### src/rtl/keypad_bcd_encoder.sv
// 4x4 matrix keypad scanner with debounce, ghost rejection and key-to-code decode.
// Optional `KEYPAD_AUTOREPEAT_EN re-emits a held key every REPEAT_CYCLES cycles.
module keypad_bcd_encoder #(
  parameter int unsigned SCAN_DIV        = 4,
  parameter int unsigned DEBOUNCE_CYCLES = 8,
  parameter int unsigned REPEAT_CYCLES   = 64
) (
  input  logic       CLK,
  input  logic       RST,
  input  logic [3:0] row_in,
  output logic [3:0] col_out,
  output logic [3:0] BCD_output,
  output logic       key_valid
);

  localparam int unsigned SW = (SCAN_DIV > 1) ? $clog2(SCAN_DIV) : 1;
  localparam int unsigned DW = (DEBOUNCE_CYCLES > 1) ? $clog2(DEBOUNCE_CYCLES) : 1;

  typedef enum logic [1:0] {SCAN, DEBOUNCE, EMIT, WAIT_RELEASE} state_t;

  state_t          state;
  logic [3:0]      row_meta;
  logic [3:0]      rows_s;
  logic [3:0]      cap_rows;
  logic [1:0]      cap_row;
  logic [1:0]      col_idx;
  logic [SW-1:0]   scan_cnt;
  logic [DW-1:0]   deb_cnt;
  logic [DW-1:0]   rel_cnt;

`ifdef KEYPAD_AUTOREPEAT_EN
  localparam int unsigned RW = (REPEAT_CYCLES > 1) ? $clog2(REPEAT_CYCLES) : 1;
  logic [RW-1:0]   rpt_cnt;
`else
  // REPEAT_CYCLES has no function in this build
  logic unused_repeat;
  assign unused_repeat = ^REPEAT_CYCLES;
`endif

  function automatic logic one_low(input logic [3:0] r);
    logic [3:0] z;
    z = ~r;
    return (z != 4'd0) && ((z & (z - 4'd1)) == 4'd0);
  endfunction

  function automatic logic [1:0] low_idx(input logic [3:0] r);
    logic [1:0] idx;
    idx = 2'd0;
    for (int i = 0; i < 4; i++) begin
      if (!r[i]) idx = 2'(i);
    end
    return idx;
  endfunction

  function automatic logic [3:0] col_drive(input logic [1:0] idx);
    return ~(4'b0001 << idx);
  endfunction

  function automatic logic [3:0] decode(input logic [1:0] r, input logic [1:0] c);
    logic [3:0] code;
    case ({r, c})
      4'h0: code = 4'd1;   4'h1: code = 4'd2;   4'h2: code = 4'd3;   4'h3: code = 4'hA;
      4'h4: code = 4'd4;   4'h5: code = 4'd5;   4'h6: code = 4'd6;   4'h7: code = 4'hB;
      4'h8: code = 4'd7;   4'h9: code = 4'd8;   4'hA: code = 4'd9;   4'hB: code = 4'hC;
      4'hC: code = 4'hE;   4'hD: code = 4'd0;   4'hE: code = 4'hF;   default: code = 4'hD;
    endcase
    return code;
  endfunction

  always_ff @(posedge CLK) begin
    if (RST) begin
      row_meta   <= 4'hF;
      rows_s     <= 4'hF;
      state      <= SCAN;
      cap_rows   <= 4'hF;
      cap_row    <= 2'd0;
      col_idx    <= 2'd0;
      col_out    <= 4'b1110;
      scan_cnt   <= '0;
      deb_cnt    <= '0;
      rel_cnt    <= '0;
      BCD_output <= 4'd0;
      key_valid  <= 1'b0;
`ifdef KEYPAD_AUTOREPEAT_EN
      rpt_cnt    <= '0;
`endif
    end else begin
      row_meta  <= row_in;
      rows_s    <= row_meta;
      key_valid <= 1'b0;
      case (state)
        // Sample at the end of each column dwell; only a single low row is a key.
        SCAN: begin
          if (scan_cnt == SW'(SCAN_DIV - 1)) begin
            scan_cnt <= '0;
            if (one_low(rows_s)) begin
              cap_rows <= rows_s;
              cap_row  <= low_idx(rows_s);
              deb_cnt  <= '0;
              state    <= DEBOUNCE;
            end else begin
              col_idx <= col_idx + 2'd1;
              col_out <= col_drive(col_idx + 2'd1);
            end
          end else begin
            scan_cnt <= scan_cnt + SW'(1);
          end
        end
        DEBOUNCE: begin
          if (rows_s != cap_rows) begin
            deb_cnt  <= '0;
            scan_cnt <= '0;
            col_idx  <= col_idx + 2'd1;
            col_out  <= col_drive(col_idx + 2'd1);
            state    <= SCAN;
          end else if (deb_cnt == DW'(DEBOUNCE_CYCLES - 1)) begin
            deb_cnt    <= '0;
            key_valid  <= 1'b1;
            BCD_output <= decode(cap_row, col_idx);
            state      <= EMIT;
          end else begin
            deb_cnt <= deb_cnt + DW'(1);
          end
        end
        EMIT: begin
          rel_cnt <= '0;
`ifdef KEYPAD_AUTOREPEAT_EN
          // The emit cycle itself is the first held cycle of the repeat period.
          rpt_cnt <= RW'(1);
`endif
          state   <= WAIT_RELEASE;
        end
        WAIT_RELEASE: begin
          if (rows_s == 4'hF) begin
            if (rel_cnt == DW'(DEBOUNCE_CYCLES - 1)) begin
              rel_cnt  <= '0;
              scan_cnt <= '0;
              col_idx  <= col_idx + 2'd1;
              col_out  <= col_drive(col_idx + 2'd1);
              state    <= SCAN;
            end else begin
              rel_cnt <= rel_cnt + DW'(1);
            end
          end else begin
            rel_cnt <= '0;
`ifdef KEYPAD_AUTOREPEAT_EN
            if (rows_s == cap_rows) begin
              if (rpt_cnt == RW'(REPEAT_CYCLES - 1)) begin
                key_valid  <= 1'b1;
                BCD_output <= decode(cap_row, col_idx);
                state      <= EMIT;
              end else begin
                rpt_cnt <= rpt_cnt + RW'(1);
              end
            end else begin
              rpt_cnt <= '0;
            end
`endif
          end
        end
        default: state <= SCAN;
      endcase
    end
  end

endmodule

### config.mk
export PLATFORM = ihp-sg13g2
export DESIGN_NAME = keypad_bcd_encoder
export DESIGN_NICKNAME = d
export VERILOG_FILES = /design/src/rtl/keypad_bcd_encoder.sv
export SDC_FILE = /design/constraint.sdc
export NUM_CORES = 1
export LEC_CHECK = 0
export BUFFER_PORTS_ARGS = -buffer_cell sg13g2_buf_4
export CAP_MARGIN = 20
export CORE_MARGIN = 20
export CORE_UTILIZATION = 55
export CTS_CLUSTER_SIZE = 6
export DETAILED_ROUTE_END_ITERATION = 7
export PLACE_DENSITY_LB_ADDON = 0.12
export SYNTH_ARGS = -nofsm -noshare
export SYNTH_HDL_FRONTEND = slang
export SYNTH_SLANG_ARGS = --single-unit
### constraint.sdc
create_clock -name CLK -period 3.55 [get_ports CLK]
set_clock_uncertainty 0.05 [all_clocks]
set_input_delay 0.355 -clock CLK [delete_from_list [all_inputs] [get_ports CLK]]
set_output_delay 0.355 -clock CLK [all_outputs]
set_load 0.005 [all_outputs]
==> metrics.cfg, run 1 <==
[status]
outcome=finished clean

[timing]
post-route-period-util=0.4281
fin_hold_ws_ns=0.2367
rsz0062_at_grt=false
slew_violations=0
period_needed_ns=1.520
drv_fanout=0
setup_viol=0
max_clock_freq_mhz=658.1
fin_ws_ns=2.030
hold_violations=0
max-slew-margin-rel=0.8478
final.setup.tns_ns=0
worst_pin_slew_ns=0.3816

[worst_hold_path]
hp-class=in2reg

[critical_path]
cp_slowest_cell=nand4_1
arrival_ns=1.57
setup.worst_path.start_class=register
crit_family=simple AND/OR/NAND/NOR gates
worst-path-buf-inv=0
path_max_fanout=7
end_kind=register
critPathMaxStageDelay_ns=0.38
critPathKind=reg2reg
path_cells=xor2_1 -> nor3_2 -> and3_1 -> nand4_1 -> mux2_1
critPathRequiredTime_ns=3.60

[detailed_routing]
final_antenna_net_count=0
wl_mm=5.058
routedWlPerCell_um=19.60
vias=1488
drtIter0Drc=137
viasPerCell=5.767
drc=0
dr.pass1.iters=4

[place]
dp_hpwl_mm=3.883
place.gp.congestion=0.4810
dp_slack_ns=2.060
placed_area_sq_um=3709
dp_cells=244
io_buffers=14

[logic_synthesis]
syn_avg_cell_area_sq_um=16.65
yosys.area.top_type=dfrbpq_1
yosys.cell_types.count=25
yosysSeqAreaShare=0.5201
yosysWarnings=1
synthesis.area_sq_um=3297
ys.flop_type=dfrbpq_1
netlist_instances=198
synth.most_common_cell=dfrbpq_1
synthTopCellsByArea=dfrbpq_1 52%, o21ai_1 5.2%, mux2_1 4.4%
synth-seq-cells=35
synthTopCellsByCount=35 x dfrbpq_1, 19 x o21ai_1, 15 x a21oi_1
yosysTopAreaCellShare=0.5201

[power]
internal-power_uw=642.2
power_frac_comb=0.056
clkPwrFrac=0.246
ir_worst_vdd_v=0.001292
p_sw_frac=0.1587
p_sw_uw=121.2
p_leak_uw=0.1196
power_per_cell_area_nw_per_um2=197.5
seqPwrFrac=0.698

[floorplan]
tap_cells=0
io_pins=15
dieArea_sq_um=13790
floorplan.die.width_um=117.4
core.rowCount=19
start_util=0.5977
coreArea_sq_um=5516
die_height_um=117.4

[cts]
cts_sinks=35
cts_setup_buffers=0
cts_buffers=9
root_buffer=buf_4
htree_levels=3
cts_tree=done
cts.hold.buffers_added=0
path_clk_slew_ns=0.04
cts_resized=0
cts_max_path_buffers=2
clk_latency_ns=0.22

[final_layout]
area_growth_syn_to_layout_pct=17.28
stdcell_count=258
fin_nets=261
fillerInstances=269
diodes=0
drive_gt1_frac=0.09302
stdcell_area_sq_um=3866

[global_route]
grt_max_degree=9
grt_remaining_overflow=0
antenna_found_initial=0
grt_pass1_wl_mm=8.488
grt_use_total=0.05528
grt_pass1_vias=1431

[flow_run]
drv_cap=0

==> cells in the final DEF (no fill, tap or decap) <==
cell / count
mux2_1: 8
a22oi_1: 3
buf_1: 10
a21o_1: 3
nand4_1: 3
or2_1: 13
a221oi_1: 3
nor3_2: 1
nand3_1: 12
nor2_1: 14
o21ai_1: 19
xor2_1: 6
xnor2_1: 2
nor3_1: 11
buf_4: 23
tiehi: 35
and2_1: 1
nor2b_1: 7
dfrbpq_1: 35
and3_1: 5
inv_1: 13
nand2_1: 12
a21oi_1: 15
nand2b_1: 4
==> worst paths after layout <==
check | from | end | slack, ns | cells past startpoint
worst min-delay path | RST | key_valid$_SDFF_PP0_ | 0.24 | 2
worst min register to register | row_meta[2]$_SDFF_PP1_ | rows_s[2]$_SDFF_PP1_ | 0.24 | 1
worst max register to register | rows_s[3]$_SDFF_PP1_ | BCD_output[0]$_SDFFE_PP0P_ | 2.03 | 5
worst max-delay path | rows_s[3]$_SDFF_PP1_ | BCD_output[0]$_SDFFE_PP0P_ | 2.03 | 5
==> final cells by class <==
| cell class | count | area (sq um) | area share |
|---|---|---|---|
| inverters | 8 | 43.55 | 0.01126 |
| clock buffers | 9 | 130.6 | 0.03379 |
| tie cells | 35 | 254.0 | 0.06570 |
| multi-input cells | 142 | 1421 | 0.3674 |
| repair buffers | 24 | 275.8 | 0.07133 |
| clock inverters | 5 | 27.22 | 0.007039 |
| flip-flops and latches | 35 | 1715 | 0.4435 |
==> metal layers <==
metal   part of all wire  vias to the layer above  wire length [um]  global-route usage
Metal5                 0                        -                 0                   0
Metal2              0.55                      639              2788              0.1514
Metal3              0.41                       57              2075             0.07912
Metal1                 -                      792                 -                   -
Metal4             0.038                        0               194                   0
==> stage by stage <==
| step | util | total power [uW] |
|---|---|---|
| 6_report | 0.7010 | 763.5 |
| 5_1_grt | 0.7010 | 786.5 |
| 4_1_cts | 0.7010 | 767.2 |
| 3_5_place_dp | 0.6724 | 580.5 |
| 3_3_place_gp | 0.6724 | 578.6 |
| 2_1_floorplan | - | 568.2 |
==> flip-flops by register name, summed over array words and instances, names as in the netlist, 3 cells and up <==
| name | flops |
|---|---|
| rel_cnt | 3 |
| deb_cnt | 3 |
| cap_rows | 4 |
| rows_s | 4 |
| row_meta | 4 |
| col_out | 4 |
| BCD_output | 4 |
==> worst register-to-register path, delay by kind of cell, from the launching register on <==
family        cells  stage delay [ns]
xor+xnor          1             0.12
flops             1             0.25
mux               1             0.22
simple gates      3             0.76
==> kinds of logic after synthesis <==
group,share of synthesized area
compound gates,0.1282
xor+xnor,0.03522
buf+inv,0.04678
flops,0.5201
mux,0.04403
other cells,0.002202
simple gates,0.2235
==> power by group through the flow <==
stage	logic, uW	registers, uW	clock network, uW
final	42.8	533	188
after global routing	48.2	534	205
after CTS	42.0	533	192
after detailed placement	41.7	539	0
after global placement	40.4	538	0
after floorplan	31.6	537	0
No activity file was read; power rests on OpenSTA's default activity.
==> inputs of run 2 (changes only) <==
- clock period: 3.55 -> 1.56 ns (I/O delays scaled with it)
==> metrics.cfg, run 2 (synthesized netlist as in run 1, its figures left out) <==
[timing]
period_needed_ns=1.373  ; was 1.520 ns
max_clock_freq_mhz=728.4  ; was 658.1 MHz
worst_pin_slew_ns=0.3220  ; was 0.3816 ns
final.setup.tns_ns=0  ; unchanged
slew_violations=0  ; unchanged
drv_fanout=0  ; unchanged
post-route-period-util=0.8801  ; was 0.4281
max-slew-margin-rel=0.8716  ; was 0.8478
setup_viol=0  ; unchanged
rsz0062_at_grt=false  ; unchanged
hold_violations=0  ; unchanged
fin_ws_ns=0.1871  ; was 2.030 ns

[power]
seqPwrFrac=0.699  ; was 0.698
p_sw_uw=274.4  ; was 121.2 uW
clkPwrFrac=0.245  ; was 0.246
ir_worst_vdd_v=0.003235  ; was 0.001292 V
p_sw_frac=0.1581  ; was 0.1587
internal-power_uw=1461  ; was 642.2 uW
p_total_uw=1736  ; was 763.5 uW
p_leak_uw=0.1205  ; was 0.1196 uW
power_per_cell_area_nw_per_um2=448.1  ; was 197.5 nW/um^2
power_frac_comb=0.056  ; about the same

[critical_path]
arrival_ns=1.43  ; was 1.57 ns
setup.worst_path.start_class=register  ; unchanged
critPathRequiredTime_ns=1.62  ; was 3.60 ns
critPathKind=reg2reg  ; unchanged
path_max_fanout=7  ; unchanged
end_kind=register  ; unchanged

[detailed_routing]
routedLengthmetal2_mm=2.818  ; was 2.788 mm
wl_metal4_um=174  ; was 194 um
routedWlPerCell_um=19.93  ; was 19.60 um
vias=1458  ; was 1488
wl_mm=5.163  ; was 5.058 mm
final_antenna_net_count=0  ; unchanged
drc=0  ; unchanged
routed-wl-metal3_mm=2.169  ; was 2.075 mm
drtIter0Drc=90  ; was 137
viasPerCell=5.629  ; was 5.767
dr.pass1.iters=4  ; unchanged

[final_layout]
final_cell_mix=35 x dfrbpq_1, 35 x tiehi, 23 x buf_4  ; unchanged
drive_gt1_frac=0.09266  ; was 0.09302
stdcell_count=259  ; was 258
fin_nets=262  ; was 261
diodes=0  ; unchanged
area_growth_syn_to_layout_pct=17.50  ; was 17.28%
stdcell_area_sq_um=3874  ; was 3866 sq um

[cts]
cts.hold.buffers_added=0  ; unchanged
cts_tree=done  ; unchanged
htree_levels=3  ; unchanged
path_clk_slew_ns=0.04  ; about the same
cts_sinks=35  ; unchanged
cts_max_path_buffers=2  ; unchanged
root_buffer=buf_4  ; unchanged
cts_buffers=9  ; unchanged
cts_resized=0  ; unchanged
cts_setup_buffers=0  ; unchanged
clk_latency_ns=0.22  ; about the same

[global_route]
grt_max_degree=9  ; unchanged
grt_remaining_overflow=0  ; unchanged
grt_pass1_vias=1496  ; was 1431
antenna_found_initial=0  ; unchanged
grt_pass1_wl_mm=8.625  ; was 8.488 mm
grt_use_total=0.05588  ; was 0.05528

[place]
dp_slack_ns=0.2180  ; was 2.060 ns
place.gp.congestion=0.4806  ; was 0.4810
placed_area_sq_um=3716  ; was 3709 sq um
io_buffers=14  ; unchanged
dp_hpwl_mm=3.930  ; was 3.883 mm
dp_cells=245  ; was 244

[floorplan]
start_util=0.5977  ; unchanged
coreArea_sq_um=5516  ; unchanged
die_height_um=117.4  ; unchanged
floorplan.die.width_um=117.4  ; unchanged
io_pins=15  ; unchanged
core.rowCount=19  ; unchanged
tap_cells=0  ; unchanged
dieArea_sq_um=13790  ; unchanged

[worst_hold_path]
hp-class=in2reg  ; unchanged

[flow_run]
drv_cap=0  ; unchanged

[status]
outcome=finished clean  ; unchanged

-- run 2: changes by cell type in the layout (fill, tap and decap cells not counted), sizes merged --
| cell | before | now |
|---|---|---|
| buf | 33 | 34 |
-- run 2: final timing paths --
path	start	end	slack, ns	cells past startpoint
worst max-delay path	rows_s[0]$_SDFF_PP1_	BCD_output[0]$_SDFFE_PP0P_	0.19	6
worst max register to register	rows_s[0]$_SDFF_PP1_	BCD_output[0]$_SDFFE_PP0P_	0.19	6
worst min-delay path	row_in[3]	row_meta[3]$_SDFF_PP1_	0.06	2
worst min register to register	row_meta[2]$_SDFF_PP1_	rows_s[2]$_SDFF_PP1_	0.24	1
-- run 2: final cells by class --
class,count,area [sq um]
flip-flops and latches,35,1715
fillers,273,1642
repair buffers,25,283.0
clock inverters,5,27.22
inverters,8,43.55
multi-input cells,142,1421
clock buffers,9,130.6
tie cells,35,254.0
-- run 2: critical path, stage by stage (launching register included) --
cell and delay [ns]:
dfrbpq_1 0.22, xor2_1 0.12, nor3_2 0.14, and3_1 0.24, nand4_1 0.14, buf_1 0.17
mux2_1 0.17
-- run 2: per-layer routing --
| layer | GRT usage | part of all wire | vias up |
|---|---|---|---|
| Metal1 | - | - | 791 |
| Metal2 | 0.1490 | 0.55 | 626 |
| Metal3 | 0.08299 | 0.42 | 41 |
| Metal4 | 0 | 0.034 | 0 |
| Metal5 | 0 | 0 | - |
-- run 2: through the flow --
stage	hold slack (ns)	util
6_report	0.06438	0.7023
5_1_grt	0.03942	0.7023
4_1_cts	0.05339	0.7023
3_5_place_dp	0.2237	0.6737
3_3_place_gp	0.2281	0.6737
2_1_floorplan	0.2112	-
-- run 2: power groups by stage --
stage	Sequential (uW)	Combinational [uW]	Clock (uW)
after CTS	1210	95.4	442
final	1210	96.5	426
after global placement	1230	92.0	0
after global routing	1210	109	475
after floorplan	1220	71.9	0
after detailed placement	1230	94.7	0
==> inputs of run 3 (changes only) <==
- TNS_END_PERCENT: not set -> 100
- clock period: 1.56 -> 1.4 ns (I/O delays scaled with it)
==> metrics.cfg, run 3 (synthesized netlist as in run 1, its figures left out) <==
[global_route]
grt_pass1_wl_mm=8.510  ; was 8.625 mm
grt_use_total=0.05528  ; was 0.05588
grt_max_degree=9  ; unchanged
antenna_found_initial=0  ; unchanged
grt_pass1_vias=1439  ; was 1496
grt_remaining_overflow=0  ; unchanged

[place]
io_buffers=14  ; unchanged
dp_slack_ns=0.1360  ; was 0.2180 ns
dp_cells=245  ; unchanged
dp_hpwl_mm=3.990  ; was 3.930 mm
place.gp.congestion=0.4809  ; was 0.4806

[detailed_routing]
vias=1514  ; was 1458
drc=0  ; unchanged
routedWlPerCell_um=20.28  ; was 19.93 um
viasPerCell=5.801  ; was 5.629
final_antenna_net_count=0  ; unchanged
dr.pass1.iters=4  ; unchanged
wl_mm=5.294  ; was 5.163 mm
drtIter0Drc=83  ; was 90

[critical_path]
arrival_ns=1.36  ; was 1.43 ns
critPathKind=reg2reg  ; unchanged
worst-path-buf-inv=0  ; was 1
path_max_fanout=6  ; was 7
critPathMaxStageDelay_ns=0.25  ; was 0.24 ns
reg2reg_slack_ns=0.09  ; was 0.19 ns
crit_cells=5  ; was 6
crit_start=rows_s[2]$_SDFF_PP1_  ; was rows_s[0]$_SDFF_PP1_
setup.worst_path.start_class=register  ; unchanged
rr_worst_depth=5  ; was 6
path_cells=nand4_1 -> or2_1 -> a221oi_1 -> nor2_1 -> mux2_1  ; was xor2_1 -> nor3_2 -> and3_1 -> nand4_1 -> buf_1 -> mux2_1
cp_slowest_cell=dfrbpq_1  ; was and3_1
end_kind=register  ; unchanged
r2r_start=rows_s[2]$_SDFF_PP1_  ; was rows_s[0]$_SDFF_PP1_
critPathRequiredTime_ns=1.45  ; was 1.62 ns
crit_family=simple AND/OR/NAND/NOR gates  ; unchanged
critPathCapture=col_out[1]$_SDFFE_PP1P_  ; was BCD_output[0]$_SDFFE_PP0P_
r2r-end=col_out[1]$_SDFFE_PP1P_  ; was BCD_output[0]$_SDFFE_PP0P_

[power]
p_leak_uw=0.1198  ; was 0.1205 uW
p_total_uw=1940  ; was 1736 uW
clkPwrFrac=0.245  ; about the same
p_sw_uw=309.0  ; was 274.4 uW
ir_worst_vdd_v=0.002962  ; was 0.003235 V
power_frac_comb=0.058  ; was 0.056
internal-power_uw=1631  ; was 1461 uW
seqPwrFrac=0.697  ; was 0.699
p_sw_frac=0.1593  ; was 0.1581
power_per_cell_area_nw_per_um2=497.8  ; was 448.1 nW/um^2

[timing]
post-route-period-util=0.9372  ; was 0.8801
final.setup.tns_ns=0  ; unchanged
setup_viol=0  ; unchanged
slew_violations=0  ; unchanged
worst_pin_slew_ns=0.3274  ; was 0.3220 ns
drv_fanout=0  ; unchanged
max-slew-margin-rel=0.8694  ; was 0.8716
fin_ws_ns=0.08797  ; was 0.1871 ns
period_needed_ns=1.312  ; was 1.373 ns
hold_violations=0  ; unchanged
rsz0062_at_grt=false  ; unchanged
max_clock_freq_mhz=762.2  ; was 728.4 MHz

[floorplan]
dieArea_sq_um=13790  ; unchanged
core.rowCount=19  ; unchanged
start_util=0.5977  ; unchanged
tap_cells=0  ; unchanged
die_height_um=117.4  ; unchanged
floorplan.die.width_um=117.4  ; unchanged
coreArea_sq_um=5516  ; unchanged
io_pins=15  ; unchanged

[worst_hold_path]
hp-class=in2reg  ; unchanged

[cts]
cts_resized=0  ; unchanged
clk_latency_ns=0.22  ; about the same
cts_max_path_buffers=2  ; unchanged
cts_sinks=35  ; unchanged
root_buffer=buf_4  ; unchanged
htree_levels=3  ; unchanged
cts_buffers=9  ; unchanged
cts_tree=done  ; unchanged
path_clk_slew_ns=0.04  ; about the same

[flow_run]
drv_cap=0  ; unchanged

[final_layout]
fin_nets=264  ; was 262
area_growth_syn_to_layout_pct=18.22  ; was 17.50%
stdcell_count=261  ; was 259
fillerInstances=266  ; was 273
final_cell_mix=35 x dfrbpq_1, 35 x tiehi, 23 x buf_4  ; unchanged
diodes=0  ; unchanged
utilization=0.7066  ; was 0.7023
drive_gt1_frac=0.09195  ; was 0.09266

[status]
outcome=finished clean  ; unchanged

[run 3: changes by cell type in the layout (fill, tap and decap cells not counted), sizes merged]
cell	before	now
buf	34	35
dlygate4sd3	0	1
[run 3: stage by stage]
step                      hold WS, ns  instance area, sq um
final                         0.04750                  3897
after global routing          0.02771                  3897
after CTS                    0.005823                  3874
after detailed placement       0.2233                  3716
after global placement         0.2200                  3716
after floorplan                0.1952                  3544
[run 3: cell type report]
cell class / count / area, sq um / area share
tie: 35 / 254.0 / 0.06518
clock inverter: 5 / 27.22 / 0.006983
clock buffer: 9 / 130.6 / 0.03352
multi-input combinational: 142 / 1421 / 0.3645
timing repair buffer: 27 / 306.6 / 0.07868
sequential: 35 / 1715 / 0.4399
inverter: 8 / 43.55 / 0.01117
[run 3: power groups by stage]
stage	Sequential, uW	Clock, uW	Combinational [uW]
6_report	1350	475	112
5_1_grt	1350	525	125
4_1_cts	1350	491	106
3_5_place_dp	1370	0	105
3_3_place_gp	1370	0	102
2_1_floorplan	1360	0	80.1
[run 3: per-layer routing]
layer | wire [um] | share of wire | global-route usage | up-vias
Metal1 | - | - | - | 792
Metal2 | 2922 | 0.55 | 0.1555 | 659
Metal3 | 2105 | 0.40 | 0.07603 | 63
Metal4 | 266 | 0.050 | 0 | 0
Metal5 | 0 | 0 | 0 | -
[run 3: repair_timing]
| action | in CTS | in global routing |
|---|---|---|
| endpoints found under the hold margin | 0 | 1 |
| hold buffers | 0 | 1 |
| endpoints found under the setup margin | 0 | 2 |
| setup buffers | 0 | 1 |
[run 3: worst min-delay path by stage]
stage               depth (start not counted)                   start  slack, ns                     end
floorplan                                   1               row_in[0]       0.20  row_meta[0]$_SDFF_PP1_
global placement                            1  row_meta[0]$_SDFF_PP1_       0.22    rows_s[0]$_SDFF_PP1_
detailed placement                          1  row_meta[0]$_SDFF_PP1_       0.22    rows_s[0]$_SDFF_PP1_
CTS                                         2                     RST      0.006   state[1]$_SDFFE_PP0P_
global route                                2               row_in[3]       0.03  row_meta[3]$_SDFF_PP1_
finish                                      2               row_in[3]       0.05  row_meta[3]$_SDFF_PP1_
